$ cat src/rtl/uart_pkg.sv
// uart_pkg
// Shared types for the UART receive path.
//   rx_state_t : receiver FSM states
//   rx_frame_t : one received frame as buffered in the FIFO {ferr, perr, data}
//   count_w()  : width of an occupancy counter able to hold 0..depth
package uart_pkg;

    // Frame data width carried by rx_frame_t; the receiver WIDTH_SIZE must match.
    localparam int RX_WIDTH = 8;

    typedef enum logic [2:0] {
        IDLE,
        START,
        DATA,
        PARITY,
        STOP
    } rx_state_t;

    typedef struct packed {
        logic                ferr;
        logic                perr;
        logic [RX_WIDTH-1:0] data;
    } rx_frame_t;

    function automatic int count_w(input int depth);
        return $clog2(depth + 1);
    endfunction

endpackage

$ cat src/rtl/uart_rx_fifo.sv
// uart_rx_fifo
// Show-ahead frame FIFO: the head entry is presented combinationally from
// storage while the FIFO is non-empty.
// Ports:
//   clk, reset  : clock, asynchronous active-low reset
//   push        : write push_data (ignored when full unless popping the same cycle)
//   push_data   : frame to write
//   pop         : retire the head entry (ignored when empty)
//   head        : current head entry
//   full, empty : occupancy flags
//   count       : number of entries held
module uart_rx_fifo
    import uart_pkg::*;
#(
    parameter int  DEPTH = 4,
    parameter type T     = rx_frame_t
) (
    input  logic                      clk,
    input  logic                      reset,
    input  logic                      push,
    input  T                          push_data,
    input  logic                      pop,
    output T                          head,
    output logic                      full,
    output logic                      empty,
    output logic [count_w(DEPTH)-1:0] count
);

    localparam int PW = $clog2(DEPTH);
    localparam int CW = count_w(DEPTH);

    T                mem [DEPTH];
    logic [PW-1:0]   wr_ptr;
    logic [PW-1:0]   rd_ptr;
    logic            do_push;
    logic            do_pop;

    assign full    = (count == CW'(DEPTH));
    assign empty   = (count == '0);
    // A pop frees the slot in the same cycle, so a push into a full FIFO is
    // accepted when the head is being retired.
    assign do_push = push & (~full | pop);
    assign do_pop  = pop & ~empty;
    assign head    = mem[rd_ptr];

    always_ff @(posedge clk or negedge reset) begin
        if (!reset) begin
            wr_ptr <= '0;
            rd_ptr <= '0;
            count  <= '0;
            for (int i = 0; i < DEPTH; i++) begin
                mem[i] <= '0;
            end
        end else begin
            if (do_push) begin
                mem[wr_ptr] <= push_data;
                wr_ptr      <= wr_ptr + PW'(1);
            end
            if (do_pop) begin
                rd_ptr <= rd_ptr + PW'(1);
            end
            case ({do_push, do_pop})
                2'b10:   count <= count + CW'(1);
                2'b01:   count <= count - CW'(1);
                default: count <= count;
            endcase
        end
    end

endmodule

$ cat src/rtl/uart_rx_ctrl.sv
// uart_rx_ctrl
// UART receiver: 2-flop line synchronizer, sample-tick generator, oversampled
// start/data/parity/stop FSM, frame FIFO and valid/ready host delivery.
// Ports:
//   clk, reset   : clock, asynchronous active-low reset
//   rx_in        : raw serial line (asynchronous, idle high)
//   enable       : receiver enable; low forces the FSM idle, FIFO retained
//   baud_div     : clocks per sample tick (0 behaves as 1)
//   pf_cfg       : even parity bit present, latched at start of frame
//   out_valid    : head frame available
//   out_ready    : host accepts head frame
//   out_data     : head frame data
//   out_perr     : head frame parity error
//   out_ferr     : head frame framing error
//   overrun      : sticky, a frame was dropped on a full FIFO
//   overrun_clr  : clears overrun (a simultaneous drop wins)
//   fifo_count   : frames held
module uart_rx_ctrl
    import uart_pkg::*;
#(
    parameter int WIDTH_SIZE = RX_WIDTH,
    parameter int OVERSAMPLE = 16,
    parameter int FIFO_DEPTH = 4
) (
    input  logic                           clk,
    input  logic                           reset,
    input  logic                           rx_in,
    input  logic                           enable,
    input  logic [15:0]                    baud_div,
    input  logic                           pf_cfg,
    output logic                           out_valid,
    input  logic                           out_ready,
    output logic [WIDTH_SIZE-1:0]          out_data,
    output logic                           out_perr,
    output logic                           out_ferr,
    output logic                           overrun,
    input  logic                           overrun_clr,
    output logic [count_w(FIFO_DEPTH)-1:0] fifo_count
);

    localparam int OSW = $clog2(OVERSAMPLE);
    localparam int BW  = $clog2(WIDTH_SIZE + 1);
    localparam logic [OSW-1:0] OS_LAST = OSW'(OVERSAMPLE - 1);
    localparam logic [OSW-1:0] OS_HALF = OSW'(OVERSAMPLE / 2 - 1);
    localparam logic [BW-1:0]  BIT_LAST = BW'(WIDTH_SIZE - 1);

    logic                  rx_p0;
    logic                  rx_s;
    logic [15:0]           tick_cnt;
    logic [15:0]           div_m1;
    logic                  tick;
    rx_state_t             state;
    logic [OSW-1:0]        os_cnt;
    logic [BW-1:0]         bit_cnt;
    logic [WIDTH_SIZE-1:0] shreg;
    logic                  par_acc;
    logic                  perr_r;
    logic                  pf_l;
    logic                  armed;
    logic                  push;
    logic                  pop;
    logic                  full;
    logic                  empty;
    rx_frame_t             push_frame;
    rx_frame_t             head;

    // Line synchronizer
    always_ff @(posedge clk or negedge reset) begin
        if (!reset) begin
            rx_p0 <= 1'b1;
            rx_s  <= 1'b1;
        end else begin
            rx_p0 <= rx_in;
            rx_s  <= rx_p0;
        end
    end

    // Tick generator; >= keeps a lowered baud_div from running the counter to wrap.
    assign div_m1 = (baud_div == 16'd0) ? 16'd0 : baud_div - 16'd1;
    assign tick   = enable & (tick_cnt >= div_m1);

    always_ff @(posedge clk or negedge reset) begin
        if (!reset) begin
            tick_cnt <= '0;
        end else if (!enable || tick) begin
            tick_cnt <= '0;
        end else begin
            tick_cnt <= tick_cnt + 16'd1;
        end
    end

    // Receive FSM, advancing on tick cycles only
    always_ff @(posedge clk or negedge reset) begin
        if (!reset) begin
            state   <= IDLE;
            os_cnt  <= '0;
            bit_cnt <= '0;
            shreg   <= '0;
            par_acc <= 1'b0;
            perr_r  <= 1'b0;
            pf_l    <= 1'b0;
            armed   <= 1'b0;
        end else if (!enable) begin
            state  <= IDLE;
            os_cnt <= '0;
            armed  <= 1'b0;
        end else if (tick) begin
            case (state)
                IDLE: begin
                    // Arming needs a high line first, so a held break cannot retrigger.
                    if (armed && !rx_s) begin
                        state  <= START;
                        os_cnt <= '0;
                        pf_l   <= pf_cfg;
                        armed  <= 1'b0;
                    end else if (rx_s) begin
                        armed <= 1'b1;
                    end
                end
                START: begin
                    if (os_cnt == OS_HALF) begin
                        os_cnt <= '0;
                        if (rx_s) begin
                            state <= IDLE;
                        end else begin
                            state   <= DATA;
                            bit_cnt <= '0;
                            par_acc <= 1'b0;
                            perr_r  <= 1'b0;
                        end
                    end else begin
                        os_cnt <= os_cnt + OSW'(1);
                    end
                end
                DATA: begin
                    // Counting from mid-start, the terminal count lands mid-bit.
                    if (os_cnt == OS_LAST) begin
                        os_cnt  <= '0;
                        shreg   <= (shreg >> 1) | (WIDTH_SIZE'(rx_s) << (WIDTH_SIZE - 1));
                        par_acc <= par_acc ^ rx_s;
                        bit_cnt <= bit_cnt + BW'(1);
                        if (bit_cnt == BIT_LAST) begin
                            state <= pf_l ? PARITY : STOP;
                        end
                    end else begin
                        os_cnt <= os_cnt + OSW'(1);
                    end
                end
                PARITY: begin
                    if (os_cnt == OS_LAST) begin
                        os_cnt <= '0;
                        perr_r <= par_acc ^ rx_s;
                        state  <= STOP;
                    end else begin
                        os_cnt <= os_cnt + OSW'(1);
                    end
                end
                STOP: begin
                    if (os_cnt == OS_LAST) begin
                        os_cnt <= '0;
                        state  <= IDLE;
                    end else begin
                        os_cnt <= os_cnt + OSW'(1);
                    end
                end
                default: begin
                    state  <= IDLE;
                    os_cnt <= '0;
                end
            endcase
        end
    end

    // Frame push on the stop-bit mid-sample, errors included
    assign push            = (state == STOP) & tick & (os_cnt == OS_LAST);
    assign push_frame.ferr = ~rx_s;
    assign push_frame.perr = perr_r;
    assign push_frame.data = shreg;

    uart_rx_fifo #(
        .DEPTH (FIFO_DEPTH),
        .T     (rx_frame_t)
    ) u_fifo (
        .clk       (clk),
        .reset     (reset),
        .push      (push),
        .push_data (push_frame),
        .pop       (pop),
        .head      (head),
        .full      (full),
        .empty     (empty),
        .count     (fifo_count)
    );

    // Host delivery
    assign out_valid = ~empty;
    assign pop       = out_valid & out_ready;
    assign out_data  = head.data;
    assign out_perr  = head.perr;
    assign out_ferr  = head.ferr;

    always_ff @(posedge clk or negedge reset) begin
        if (!reset) begin
            overrun <= 1'b0;
        end else if (push && full && !pop) begin
            overrun <= 1'b1;
        end else if (overrun_clr) begin
            overrun <= 1'b0;
        end
    end

endmodule

$ cat config.mk
export PLATFORM = asap7
export DESIGN_NAME = uart_rx_ctrl
export DESIGN_NICKNAME = d
export VERILOG_FILES = /design/src/rtl/uart_pkg.sv /design/src/rtl/uart_rx_fifo.sv /design/src/rtl/uart_rx_ctrl.sv
export SDC_FILE = /design/constraint.sdc
export NUM_CORES = 1
export LEC_CHECK = 0
export ABC_AREA = 1
export BUFFER_PORTS_ARGS = -buffer_cell BUFx4_ASAP7_75t_R
export CORE_ASPECT_RATIO = 1.5
export CORE_UTILIZATION = 25
export CORNER = BC
export DETAILED_ROUTE_END_ITERATION = 8
export GPL_TIMING_DRIVEN = 0
export PLACE_DENSITY = 0.52
export SLEW_MARGIN = 25
export SYNTH_ARGS = -nofsm -noshare
export SYNTH_HDL_FRONTEND = slang
export SYNTH_SLANG_ARGS = --single-unit
$ cat constraint.sdc
# times in ps, capacitances in fF
create_clock -name clk -period 400 [get_ports clk]
set_clock_uncertainty 15 [all_clocks]
set_input_delay 60 -clock clk [delete_from_list [all_inputs] [get_ports clk]]
set_output_delay 60 -clock clk [all_outputs]
set_load 1 [all_outputs]
After elaboration in Yosys (flattened, before gate mapping)
Index checks and enable logic that the tools add are counted.
{"block": "totals", "word_cells": 141, "out_inout_bits": 15, "register_bits": 89, "in_bits": 23}
{"block": "classes", "n_eq_ne": 23, "magnitude_cmp": 4, "addsub": 8, "n_reduce_logical": 23, "muxes": 42, "bitwise": 14}
{"op": "$bwmux W40", "n": 1}
{"op": "$mux W16", "n": 2}
{"op": "$mux W4", "n": 8}
{"op": "$mux W10", "n": 3}
{"op": "$mux W3", "n": 9}
{"op": "$bmux W10 S2", "n": 1}
{"op": "$demux W10 S2", "n": 1}
{"op": "$ne A3 B3 Y1 const B", "n": 6}
{"op": "$add A16 B1 Y16 const B", "n": 1}
{"op": "$ge A16 B16 Y1", "n": 1}
{"op": "$logic_not A16 Y1", "n": 1}
{"op": "$sub A16 B1 Y16 const B", "n": 1}
{"op": "$pmux W3 S5", "n": 1}
{"op": "$pmux W4 S3", "n": 1}
{"op": "$reduce_and A6 Y1", "n": 2}
{"op": "$mux W1", "n": 10}
{"op": "$add A4 B1 Y4 const B", "n": 2}
{"op": "$eq A4 B3 Y1 const B", "n": 2}
{"op": "$ne A2 B2 Y1 const B", "n": 4}
{"op": "$or A7 B8 Y8", "n": 1}
{"op": "$pmux W4 S2", "n": 1}
{"op": "$reduce_and A4 Y1", "n": 2}
{"op": "$reduce_bool A2 Y1", "n": 4}
{"op": "$reduce_and A7 Y1", "n": 1}
{"op": "other kinds (28)", "n": 48}

Depth between registers and ports, before layout
Gate-level depths: netlist of the first run.
{"block": "depth", "depth_word": 9, "depth_mapped": 20, "depth_no_buf": 18}

Modules after synthesis
A second synthesis of the first run with hierarchy kept.
{"block": "hier_totals", "cells_unflattened": 694, "area_unflattened_um2": 90.002}
{"mod": "uart_rx_ctrl", "n_inst": 1, "area_per_inst_um2": 54.777, "cells_per_inst": 463, "seq_area_each_um2": 15.921}
{"mod": "uart_rx_fifo", "n_inst": 1, "area_per_inst_um2": 35.225, "cells_per_inst": 231, "seq_area_each_um2": 17.817}

Worst setup path after synthesis of the first run
No wires, ideal clock.
{"block": "synth_path", "kind": "input to register", "start": "in baud_div[14]", "end": "reg bit_cnt[2]", "arrival_ps": 342.4, "setup_ps": 14.6, "path_buffers": 3, "setup_slack_ps": 28.0, "t_required_ps": 370.4, "stages": 19, "cell_sequence": "BUFx2 -> NOR2x1 -> NAND2x1 -> NOR2x1 -> NAND2x2 -> BUFx6f -> OAI21x1 -> XOR2x2 -> OAI21x1 -> OAI21x1 -> NOR2x1 -> INVx1 -> NAND2x1 -> AOI21x1 -> BUFx3 -> NAND2x1 -> NAND2x2 -> AO21x1 -> AND2x2"}
{"block": "synth_via", "elab_chain_cells": 5, "word_cells_on_any_way": 6, "cone_classes": "add/sub: 1; order compare: 1; mux: 1; bitwise: 1; reduce/logical: 2"}
{"item": "start, declared", "line_no": "uart_rx_ctrl.sv:29", "rtl": "input logic [15:0] baud_div,"}
{"item": "$sub A16 B1 Y16 / $logic_not A16 Y1 (equally long branches)", "line_no": "uart_rx_ctrl.sv:79", "rtl": "assign div_m1 = (baud_div == 16'd0) ? 16'd0 : baud_div - 16'd1;"}
{"item": "$mux W16 *", "line_no": "uart_rx_ctrl.sv:79"}
{"item": "$ge A16 B16 Y1 *", "line_no": "uart_rx_ctrl.sv:80", "rtl": "assign tick = enable & (tick_cnt >= div_m1);"}
{"item": "$and A1 B1 Y1 *", "line_no": "uart_rx_ctrl.sv:80"}
{"item": "$reduce_and A6 Y1 (no line) *"}
{"item": "end signal, assigned", "line_no": "uart_rx_ctrl.sv:141", "rtl": "bit_cnt <= bit_cnt + BW'(1);"}
{"item": "end, declared", "line_no": "uart_rx_ctrl.sv:54", "rtl": "logic [BW-1:0] bit_cnt;"}
Every way passes the cells marked *; elsewhere a longest branch is shown, timed or not.
A chain may end at the register's enable or synchronous reset.

Worst setup path after layout of the first run
{"block": "layout_path", "start": "in baud_div[0]", "end": "reg u_fifo.mem[1] (netlist name)"}
{"block": "layout_via", "elab_chain_cells": 7, "word_cells_on_any_way": 8, "cone_classes": "add/sub: 1; order compare: 1; mux: 1; bitwise: 4; reduce/logical: 1"}
{"item": "$sub A16 B1 Y16 / $logic_not A16 Y1 (equally long branches)", "line_no": "uart_rx_ctrl.sv:79"}
{"item": "$mux W16 *", "line_no": "uart_rx_ctrl.sv:79"}
{"item": "$ge A16 B16 Y1 *", "line_no": "uart_rx_ctrl.sv:80"}
{"item": "$and A1 B1 Y1 *", "line_no": "uart_rx_ctrl.sv:80"}
{"item": "$and A1 B1 Y1 * (2 in a row)", "line_no": "uart_rx_ctrl.sv:175", "rtl": "assign push = (state == STOP) & tick & (os_cnt == OS_LAST);"}
{"item": "$and A1 B1 Y1 *", "line_no": "uart_rx_fifo.sv:42", "rtl": "assign do_push = push & (~full | pop);"}
{"item": "end signal, assigned by index", "line_no": "uart_rx_fifo.sv:56", "rtl": "mem[wr_ptr] <= push_data;"}
{"item": "end, declared", "line_no": "uart_rx_fifo.sv:32", "rtl": "T mem [DEPTH];"}
Marked as above.

==> impl_metrics.toml, run 1 <==
[clock_network]
numCtsBuffers = 9
ctsHoldBuffers = 0
clock_latency_ps = 43
cts.clk_slew.worst_paths_ps = 15
htreeDepth = 3
cts_post_setup_buffers_inserted = 0
cts_tree = "built"
cts_max_path_buffers = 2
clkSinkCount = 89
cts_root_buf = "BUFx8"
cts_resized = 0

[floorplanning]
die-area_um2 = 427
start_util = 0.252
rows = 84
coreArea_um2 = 344
die_y_um = 24.8
pin_count = 38
die_w_um = 17.2

[worst_setup_path]
cp_max_fo = 10
crit_required_ps = 412
cp-end-kind = "register"
critPathKind = "input pin to register"
cp_data_arrival_time_ps = 390
worst_setup_path_start_kind = "input pin"

[layout]
nets = 828
final_area_um2 = 102
drive_above_1_share = 0.201
final_cell_mix = "AO21x1 (110), NAND2x1 (105), DFFASRHQNx1 (89), TIEHIx1 (89), INVx1 (79)"
synthToLayoutAreaGrowth_pct = 17.6
final_common_cell = "AO21x1"
antennaDiodeCount = 0
fin_cells = 978
fillers = 1653

[routing]
wl_mm = 1.78
initialDrtViolationCount = 109
ant_nets = 0
drc = 0
via_count = 5876
routedWlPerCell_um = 1.82
drtPass1Iterations = 3
viasPerCell = 6.01

[sta]
worst_pin_slew_ps = 96.1
fmax_mhz = 2650
min_period_ps = 378
finalCritPeriodShare = 0.944
relSlewSlack = 0.700
rsz0062_at_grt = "no"
setup_viol = 0
hold_viol_final = 0
slew_violations = 0

[synthesis]
avgSynthCellArea_um2 = 0.130
synth-adder-area-share = 0.00454
synth-xor-area-share = 0.0517
synth_cell_types = 29
synth_compound_area_frac = 0.195
synthSimpleGateAreaFrac = 0.289
synthCells = 670
ys_seq_elements = 89
yosysSeqAreaShare = 0.389
synth_comb_area_leader = "simple AND/OR/NAND/NOR gates"
synth_area_um2 = 86.8
yosys_warnings = 1

[grt]
grt_pass1_wl_mm = 2.88
grt.overflow.total = 0
grt_max_degree = 90
grtUsageTotal = 0.0528
grt_pass1_vias = 5654

[pwr]
power.density_nw_per_um2 = 9750
ir_worst_vdd_mv = 3.57
p_leak_nw = 57.5

[placed_design]
io_buffer_count = 35
dp.cells = 961
hpwl_mm = 1.37
placed_area_um2 = 99.1
place_congestion = 0.584

[hold_path]
min_path_type = "input pin to async pin"

[run_status]
status = "completed"

[job]
drv_cap = 0
metrics by stage:
stage,power (mW),utilization,setup WS [ps],hold slack (ps),TNS [ps]
final,0.996,0.297,22.2,5.03,0
after global routing,1.03,0.297,8.23,4.16,0
after CTS,1.01,0.296,24.0,4.66,0
after detailed placement,0.717,0.288,-19.8,16.1,-997
after global placement,0.718,0.288,-19.2,16.3,-921
after floorplan,0.612,-,28.0,15.8,0
worst max-delay path, stage by stage:
cell and delay (ps):
BUFx4 17, NOR2x2 15, NAND2x2 23, NOR2x2 29, NAND2x2 20, BUFx6f 20, OAI21x1 13, XOR2x2 27
OAI21x1 12, OAI21x1 11, NOR2x1 14, NOR2x1 11, OAI21x1 12, NOR2x2 14, NAND2x2 15, BUFx2 28
OR4x1 30, NAND2x1 8
where the power goes:
group	internal (mW)	switching (mW)
Sequential	0.287	0.0213
Clock	0.159	0.130
Combinational	0.197	0.201
Total	0.643	0.353
kinds of logic after synthesis:
| kind of cell | count (synthesis) |
|---|---|
| compound gates | 173 |
| buf+inv | 112 |
| flops | 89 |
| simple gates | 264 |
| other cells | 1 |
| fa+ha+maj | 3 |
| xor+xnor | 28 |
sequential cells by signal, indices dropped and copies added, names as in the netlist, 2 cells and up:
register,flops
tick_cnt,16
shreg,8
os_cnt,4
state,3
u_fifo.count,3
bit_cnt,4
u_fifo.wr_ptr,2
u_fifo.rd_ptr,2
u_fifo.mem,40
final timing paths:
path | from | endpoint | slack, ps | cells after the start
max | baud_div[0] | u_fifo.mem[1]$_DFFE_PN0P_ | 22 | 18
min | reset | tick_cnt[1]$_DFF_PN0_ | 5 | 1
max in group asynchronous | reset | u_fifo.mem[11]$_DFFE_PN0P_ | 287 | 2
min reg2reg | rx_p0$_DFF_PN1_ | rx_s$_DFF_PN1_ | 16 | 1
max reg2reg | tick_cnt[0]$_DFF_PN0_ | u_fifo.mem[22]$_DFFE_PN0P_ | 79 | 16
min in group clk | rx_in | rx_p0$_DFF_PN1_ | 6 | 1
area by class of cell:
cell class / count / area, µm² / share of cell area
Buffer: 32 / 2.55 / 0.0250
Clock buffer: 12 / 2.27 / 0.0223
Clock inverter: 4 / 0.379 / 0.00371
Inverter: 80 / 3.51 / 0.0344
Multi-Input combinational cell: 468 / 46.9 / 0.460
Sequential cell: 89 / 33.7 / 0.330
Tap cell: 168 / 4.90 / 0.0480
Tie cell: 89 / 3.89 / 0.0381
Timing Repair Buffer: 36 / 3.89 / 0.0381
cell usage after synthesis (all sizes together):
cell type,count,area share
AND2,25,0.026
OA211,3,0.0040
AO32,1,0.0013
NAND3,5,0.011
NAND2,109,0.11
NOR3,4,0.0074
OR4,40,0.047
NOR2,47,0.051
OR2,1,0.0010
TIEHI,1,0.00050
XOR2,26,0.048
INV,80,0.040
OAI22,3,0.0050
OAI21,31,0.042
BUF,32,0.029
OA21,7,0.0082
AOI21,18,0.024
XNOR2,2,0.0037
AO21,110,0.11
DFFASRHQN,89,0.39
AND3,33,0.033
MAJ,3,0.0045
per-layer routing:
layer / vias up / global-route usage / wire length, µm
M7: - / 0 / 0
M6: 0 / 0 / 0
M5: 0 / 0.0125 / 26
M4: 21 / 0.0143 / 108
M3: 179 / 0.118 / 982
M2: 3290 / 0.109 / 665
M1: 2386 / - / -
(Power assumes the default switching activity.)
==> inputs of run 2 (changes only) <==
--- a/config.mk
+++ b/config.mk
@@ -7,7 +7,8 @@
 export LEC_CHECK = 0
 export ABC_AREA = 1
 export BUFFER_PORTS_ARGS = -buffer_cell BUFx4_ASAP7_75t_R
-export CORE_ASPECT_RATIO = 1.5
+export CORE_ASPECT_RATIO = 1.2
+export CORE_MARGIN = 1
 export CORE_UTILIZATION = 25
 export CORNER = BC
 export DETAILED_ROUTE_END_ITERATION = 8
==> constraint.sdc (replaced) <==
# times in ps, capacitances in fF
create_clock -name clk -period 430 [get_ports clk]
set_clock_uncertainty 15 [all_clocks]
set_input_delay 64.5 -clock clk [delete_from_list [all_inputs] [get_ports clk]]
set_output_delay 64.5 -clock clk [all_outputs]
set_load 1 [all_outputs]
==> impl_metrics.toml, run 2 (synthesized netlist as in run 1, its figures left out) <==
[layout]
fin_util = 0.292
fillers = 1623
drive_above_1_share = 0.198
nets = 828
synthToLayoutAreaGrowth_pct = 15.4
largest_reg_flops = 40
reg.largest.list = "u_fifo.mem (40), tick_cnt (16), shreg (8)"
final_common_cell = "AO21x1"
final_cell_mix = "AO21x1 (110), NAND2x1 (105), DFFASRHQNx1 (89), TIEHIx1 (89), INVx1 (79)"
largest-register = "u_fifo.mem"
antennaDiodeCount = 0

[floorplanning]
die_y_um = 22.4
pin_count = 38
rows = 75
die_w_um = 19.0
start_util = 0.253
coreArea_um2 = 343
die-area_um2 = 426

[worst_setup_path]
startpoint = "baud_div[0]"
crit_chain = "BUFx4 -> NOR2x2 -> NAND2x2 -> NOR2x2 -> NAND2x2 -> BUFx6f -> OAI21x1 -> XOR2x2 -> OAI21x1 -> OAI21x1 -> NOR2x1 -> NOR2x1 -> OAI21x1 -> NOR2x2 -> NAND2x2 -> BUFx2 -> OR4x1 -> NAND2x1"
cp_data_arrival_time_ps = 391
regToRegSetupSlack_ps = 110
cp-endpoint = "u_fifo.mem[38]$_DFFE_PN0P_"
critPathKind = "input pin to register"
cp_slowest_stage_delay_ps = 29
timing.rr.start = "tick_cnt[0]$_DFF_PN0_"
crit_required_ps = 449
worst_setup_path_start_kind = "input pin"
crit_family = "simple AND/OR/NAND/NOR gates"
path_buf_inv = 3
rr_worst_depth = 16
cp_max_fo = 10
reg2reg_to = "u_fifo.mem[16]$_DFFE_PN0P_"
cp_slowest_cell = "OR4x1"
cp-end-kind = "register"
crit_top_cell = "OAI21x1"
path_depth = 18

[grt]
grt.overflow.total = 0
grt_max_degree = 90
grtUsageTotal = 0.0503
grt_pass1_vias = 5566
grt_pass1_wl_mm = 2.76

[routing]
viasPerCell = 6.20
wl_m4_um = 97
drtPass1Iterations = 2
drc = 0
routedWlPerCell_um = 1.78
wl_mm = 1.71
ant_nets = 0
route.m3.wl_um = 882
dr.max_layer_used = "M5"
initialDrtViolationCount = 73
wl_m2_um = 699
via_count = 5934

[pwr]
sw_frac_of_total = 0.370
p_int_mw = 0.528
p_sw_mw = 0.310
power_frac_comb = 0.435
power.density_nw_per_um2 = 8360
p_clk_frac = 0.223
p_leak_nw = 56.0
ir_worst_vdd_mv = 1.78
pwr-share-seq = 0.342

[placed_design]
place_congestion = 0.530
io_buffer_count = 35
hpwl_mm = 1.32

[sta]
timing.setup.tns_ps = 0
rsz0062_at_grt = "no"
relSlewSlack = 0.0274
fmax_mhz = 2690
setup_viol = 0
finalCritPeriodShare = 0.864
hold_viol_final = 0
slew_violations = 0
min_period_ps = 372
worst_pin_slew_ps = 311

[clock_network]
clkSinkCount = 89
ctsHoldBuffers = 0
cts_tree = "built"
htreeDepth = 3
cts.clk_slew.worst_paths_ps = 19
clock_latency_ps = 50
numCtsBuffers = 9
cts_post_setup_buffers_inserted = 0
cts_max_path_buffers = 2
cts_resized = 0
cts_root_buf = "BUFx4"

[run_status]
status = "completed"

[hold_path]
min_path_type = "input pin to async pin"

[job]
drv_cap = 0
## run 2: area by class of cell
class	count	area, µm²	area share
inverter	80	3.51	0.0351
clock buffer	11	1.33	0.0132
clock inverter	2	0.175	0.00175
buffer	32	2.55	0.0255
tie	89	3.89	0.0389
tap	150	4.37	0.0437
multi-input combinational	468	46.9	0.469
timing repair buffer	36	3.65	0.0364
sequential	89	33.7	0.337
## run 2: power by group through the flow
stage | combinational, mW | clock (mW) | sequential (mW)
after floorplan | 0.278 | 0 | 0.291
after global placement | 0.368 | 0 | 0.294
after detailed placement | 0.369 | 0 | 0.294
after CTS | 0.370 | 0.189 | 0.286
after global routing | 0.386 | 0.199 | 0.287
final | 0.365 | 0.186 | 0.287
## run 2: worst min-delay path by stage
| stage | to | from |
|---|---|---|
| final | u_fifo.mem[7]$_DFFE_PN0P_ | reset |
| after global routing | rx_p0$_DFF_PN1_ | rx_in |
| after CTS | rx_p0$_DFF_PN1_ | rx_in |
| after detailed placement | rx_s$_DFF_PN1_ | rx_p0$_DFF_PN1_ |
| after global placement | rx_s$_DFF_PN1_ | rx_p0$_DFF_PN1_ |
| after floorplan | rx_s$_DFF_PN1_ | rx_p0$_DFF_PN1_ |
## run 2: per-stage QoR
stage                     instance area [µm²]  setup WS [ps]  total power [mW]  instances  hold slack (ps)
after global placement                   98.6           8.10             0.662        943             16.7
after floorplan                          90.6           53.5             0.569        758             15.8
final                                     100           58.5             0.838        957             12.6
after global routing                      100           47.0             0.873        957             10.0
after detailed placement                 98.6           7.11             0.663        943             17.0
after CTS                                 100           59.3             0.845        956            0.324
## run 2: metal layers
layer  up-vias  GRT usage
M1        2383          -
M2        3354      0.112
M3         176      0.106
M4          21     0.0129
M5           0     0.0130
M6           0          0
M7           -          0
==> inputs of run 3 (changes only) <==
--- a/config.mk
+++ b/config.mk
@@ -8,11 +8,12 @@
 export ABC_AREA = 1
 export BUFFER_PORTS_ARGS = -buffer_cell BUFx4_ASAP7_75t_R
 export CORE_ASPECT_RATIO = 1.2
-export CORE_MARGIN = 1
+export CORE_MARGIN = 3
 export CORE_UTILIZATION = 25
 export CORNER = BC
 export DETAILED_ROUTE_END_ITERATION = 8
 export GPL_TIMING_DRIVEN = 0
+export MAX_ROUTING_LAYER = M5
 export PLACE_DENSITY = 0.52
 export SLEW_MARGIN = 25
 export SYNTH_ARGS = -nofsm -noshare
==> impl_metrics.toml, run 3 (synthesized netlist as in run 1, its figures left out) <==
[layout]
fin_util = 0.299
drive_above_1_share = 0.203
reg.largest.list = "u_fifo.mem (40), tick_cnt (16), shreg (8)"
final_cell_mix = "AO21x1 (110), NAND2x1 (105), DFFASRHQNx1 (89), TIEHIx1 (89), INVx1 (79)"
final_common_cell = "AO21x1"
largest_reg_flops = 40
antennaDiodeCount = 0
synthToLayoutAreaGrowth_pct = 16.7
final_area_um2 = 101
largest-register = "u_fifo.mem"
nets = 830

[floorplanning]
rows = 74
die-area_um2 = 608
coreArea_um2 = 339
die_w_um = 23.0
start_util = 0.256
die_y_um = 26.4
pin_count = 38

[clock_network]
cts_max_path_buffers = 2
clock_latency_ps = 51
cts_tree = "built"
clkSinkCount = 89
htreeDepth = 3
cts_resized = 0
numCtsBuffers = 9
cts_root_buf = "BUFx4"
cts_post_setup_buffers_inserted = 0
cts.clk_slew.worst_paths_ps = 20
ctsHoldBuffers = 1

[sta]
slew_violations = 0
rsz0062_at_grt = "no"
min_period_ps = 369
setup_viol = 0
relSlewSlack = 0.731
worst_pin_slew_ps = 86.0
hold_viol_final = 0
timing.setup.tns_ps = 0
finalCritPeriodShare = 0.857
hold-worst-slack_ps = 12.3
fmax_mhz = 2710

[routing]
viasPerCell = 6.17
wl_m4_um = 126
via_count = 5924
drtPass1Iterations = 4
wl_m2_um = 783
routedWlPerCell_um = 1.92
wl_mm = 1.84
route.m3.wl_um = 884
ant_nets = 0
initialDrtViolationCount = 122
drc = 0

[worst_setup_path]
cp_max_fo = 10
regToRegSetupSlack_ps = 112
cp-end-kind = "register"
reg2reg_to = "tick_cnt[15]$_DFF_PN0_"
rr_worst_depth = 10
timing.rr.start = "tick_cnt[0]$_DFF_PN0_"
crit_required_ps = 451
cp_data_arrival_time_ps = 389
critPathKind = "input pin to register"
worst_setup_path_start_kind = "input pin"

[grt]
grtUsageTotal = 0.0479
grt_pass1_wl_mm = 2.90
grt_pass1_vias = 5472
grt.overflow.total = 0
grt_max_degree = 90

[pwr]
p_leak_nw = 56.9
power.density_nw_per_um2 = 8710
ir_worst_vdd_mv = 2.28

[hold_path]
min_path_type = "input pin to async pin"

[placed_design]
io_buffer_count = 35
place_congestion = 0.561
placed_area_um2 = 98.5
hpwl_mm = 1.39

[job]
drv_cap = 0

[run_status]
status = "completed"
## run 3: routing by layer
metal  vias to the layer above  part of all wire  GRT usage
M1                        2390                 -          -
M4                          26             0.068     0.0134
M5                           0             0.024     0.0109
M2                        3342              0.43     0.0843
M7                           -                 0          -
M6                           0                 0          -
M3                         166              0.48     0.0705
## run 3: how the worst max path moves through the flow
stage                      start                         end  slack, ps  cells after the start
floorplan           baud_div[14]      bit_cnt[2]$_DFFE_PN0P_         53                     19
global placement     baud_div[0]      bit_cnt[2]$_DFFE_PN0P_          8                     19
detailed placement   baud_div[0]      bit_cnt[2]$_DFFE_PN0P_          8                     19
CTS                  baud_div[0]      bit_cnt[2]$_DFFE_PN0P_         63                     19
global route         baud_div[0]      bit_cnt[2]$_DFFE_PN0P_         48                     19
finish               baud_div[0]  u_fifo.mem[16]$_DFFE_PN0P_         61                     18
## run 3: stage by stage
step | total power [mW] | setup slack [ps] | cells
floorplan | 0.569 | 53.5 | 758
global placement | 0.667 | 8.27 | 941
detailed placement | 0.667 | 7.90 | 941
CTS | 0.892 | 62.6 | 958
global route | 0.919 | 47.9 | 960
finish | 0.882 | 61.4 | 960
## run 3: cell type report
class,count,area (µm²)
Tap cell,148,4.32
Clock inverter,3,0.525
Clock buffer,13,1.74
Tie cell,89,3.89
Timing Repair Buffer,38,4.04
Inverter,80,3.51
Buffer,32,2.55
Sequential cell,89,33.7
Fill cell,1635,238
Multi-Input combinational cell,468,46.9
## run 3: worst max-delay path: stages
cell	delay, ps
BUFx4	17
NOR2x2	15
NAND2x2	23
NOR2x2	29
NAND2x2	19
BUFx6f	20
OAI21x1	13
XOR2x2	27
OAI21x1	11
OAI21x1	11
NOR2x1	13
NOR2x1	10
OAI21x1	11
NOR2x2	13
NAND2x2	14
BUFx2	28
OR4x1	30
NAND2x1	9
## run 3: power by group
group / internal (mW) / switching, mW / leakage (nW) / total, mW
sequential: 0.265 / 0.0200 / 10.6 / 0.285
clock: 0.108 / 0.120 / 1.70 / 0.228
combinational: 0.183 / 0.185 / 44.6 / 0.369
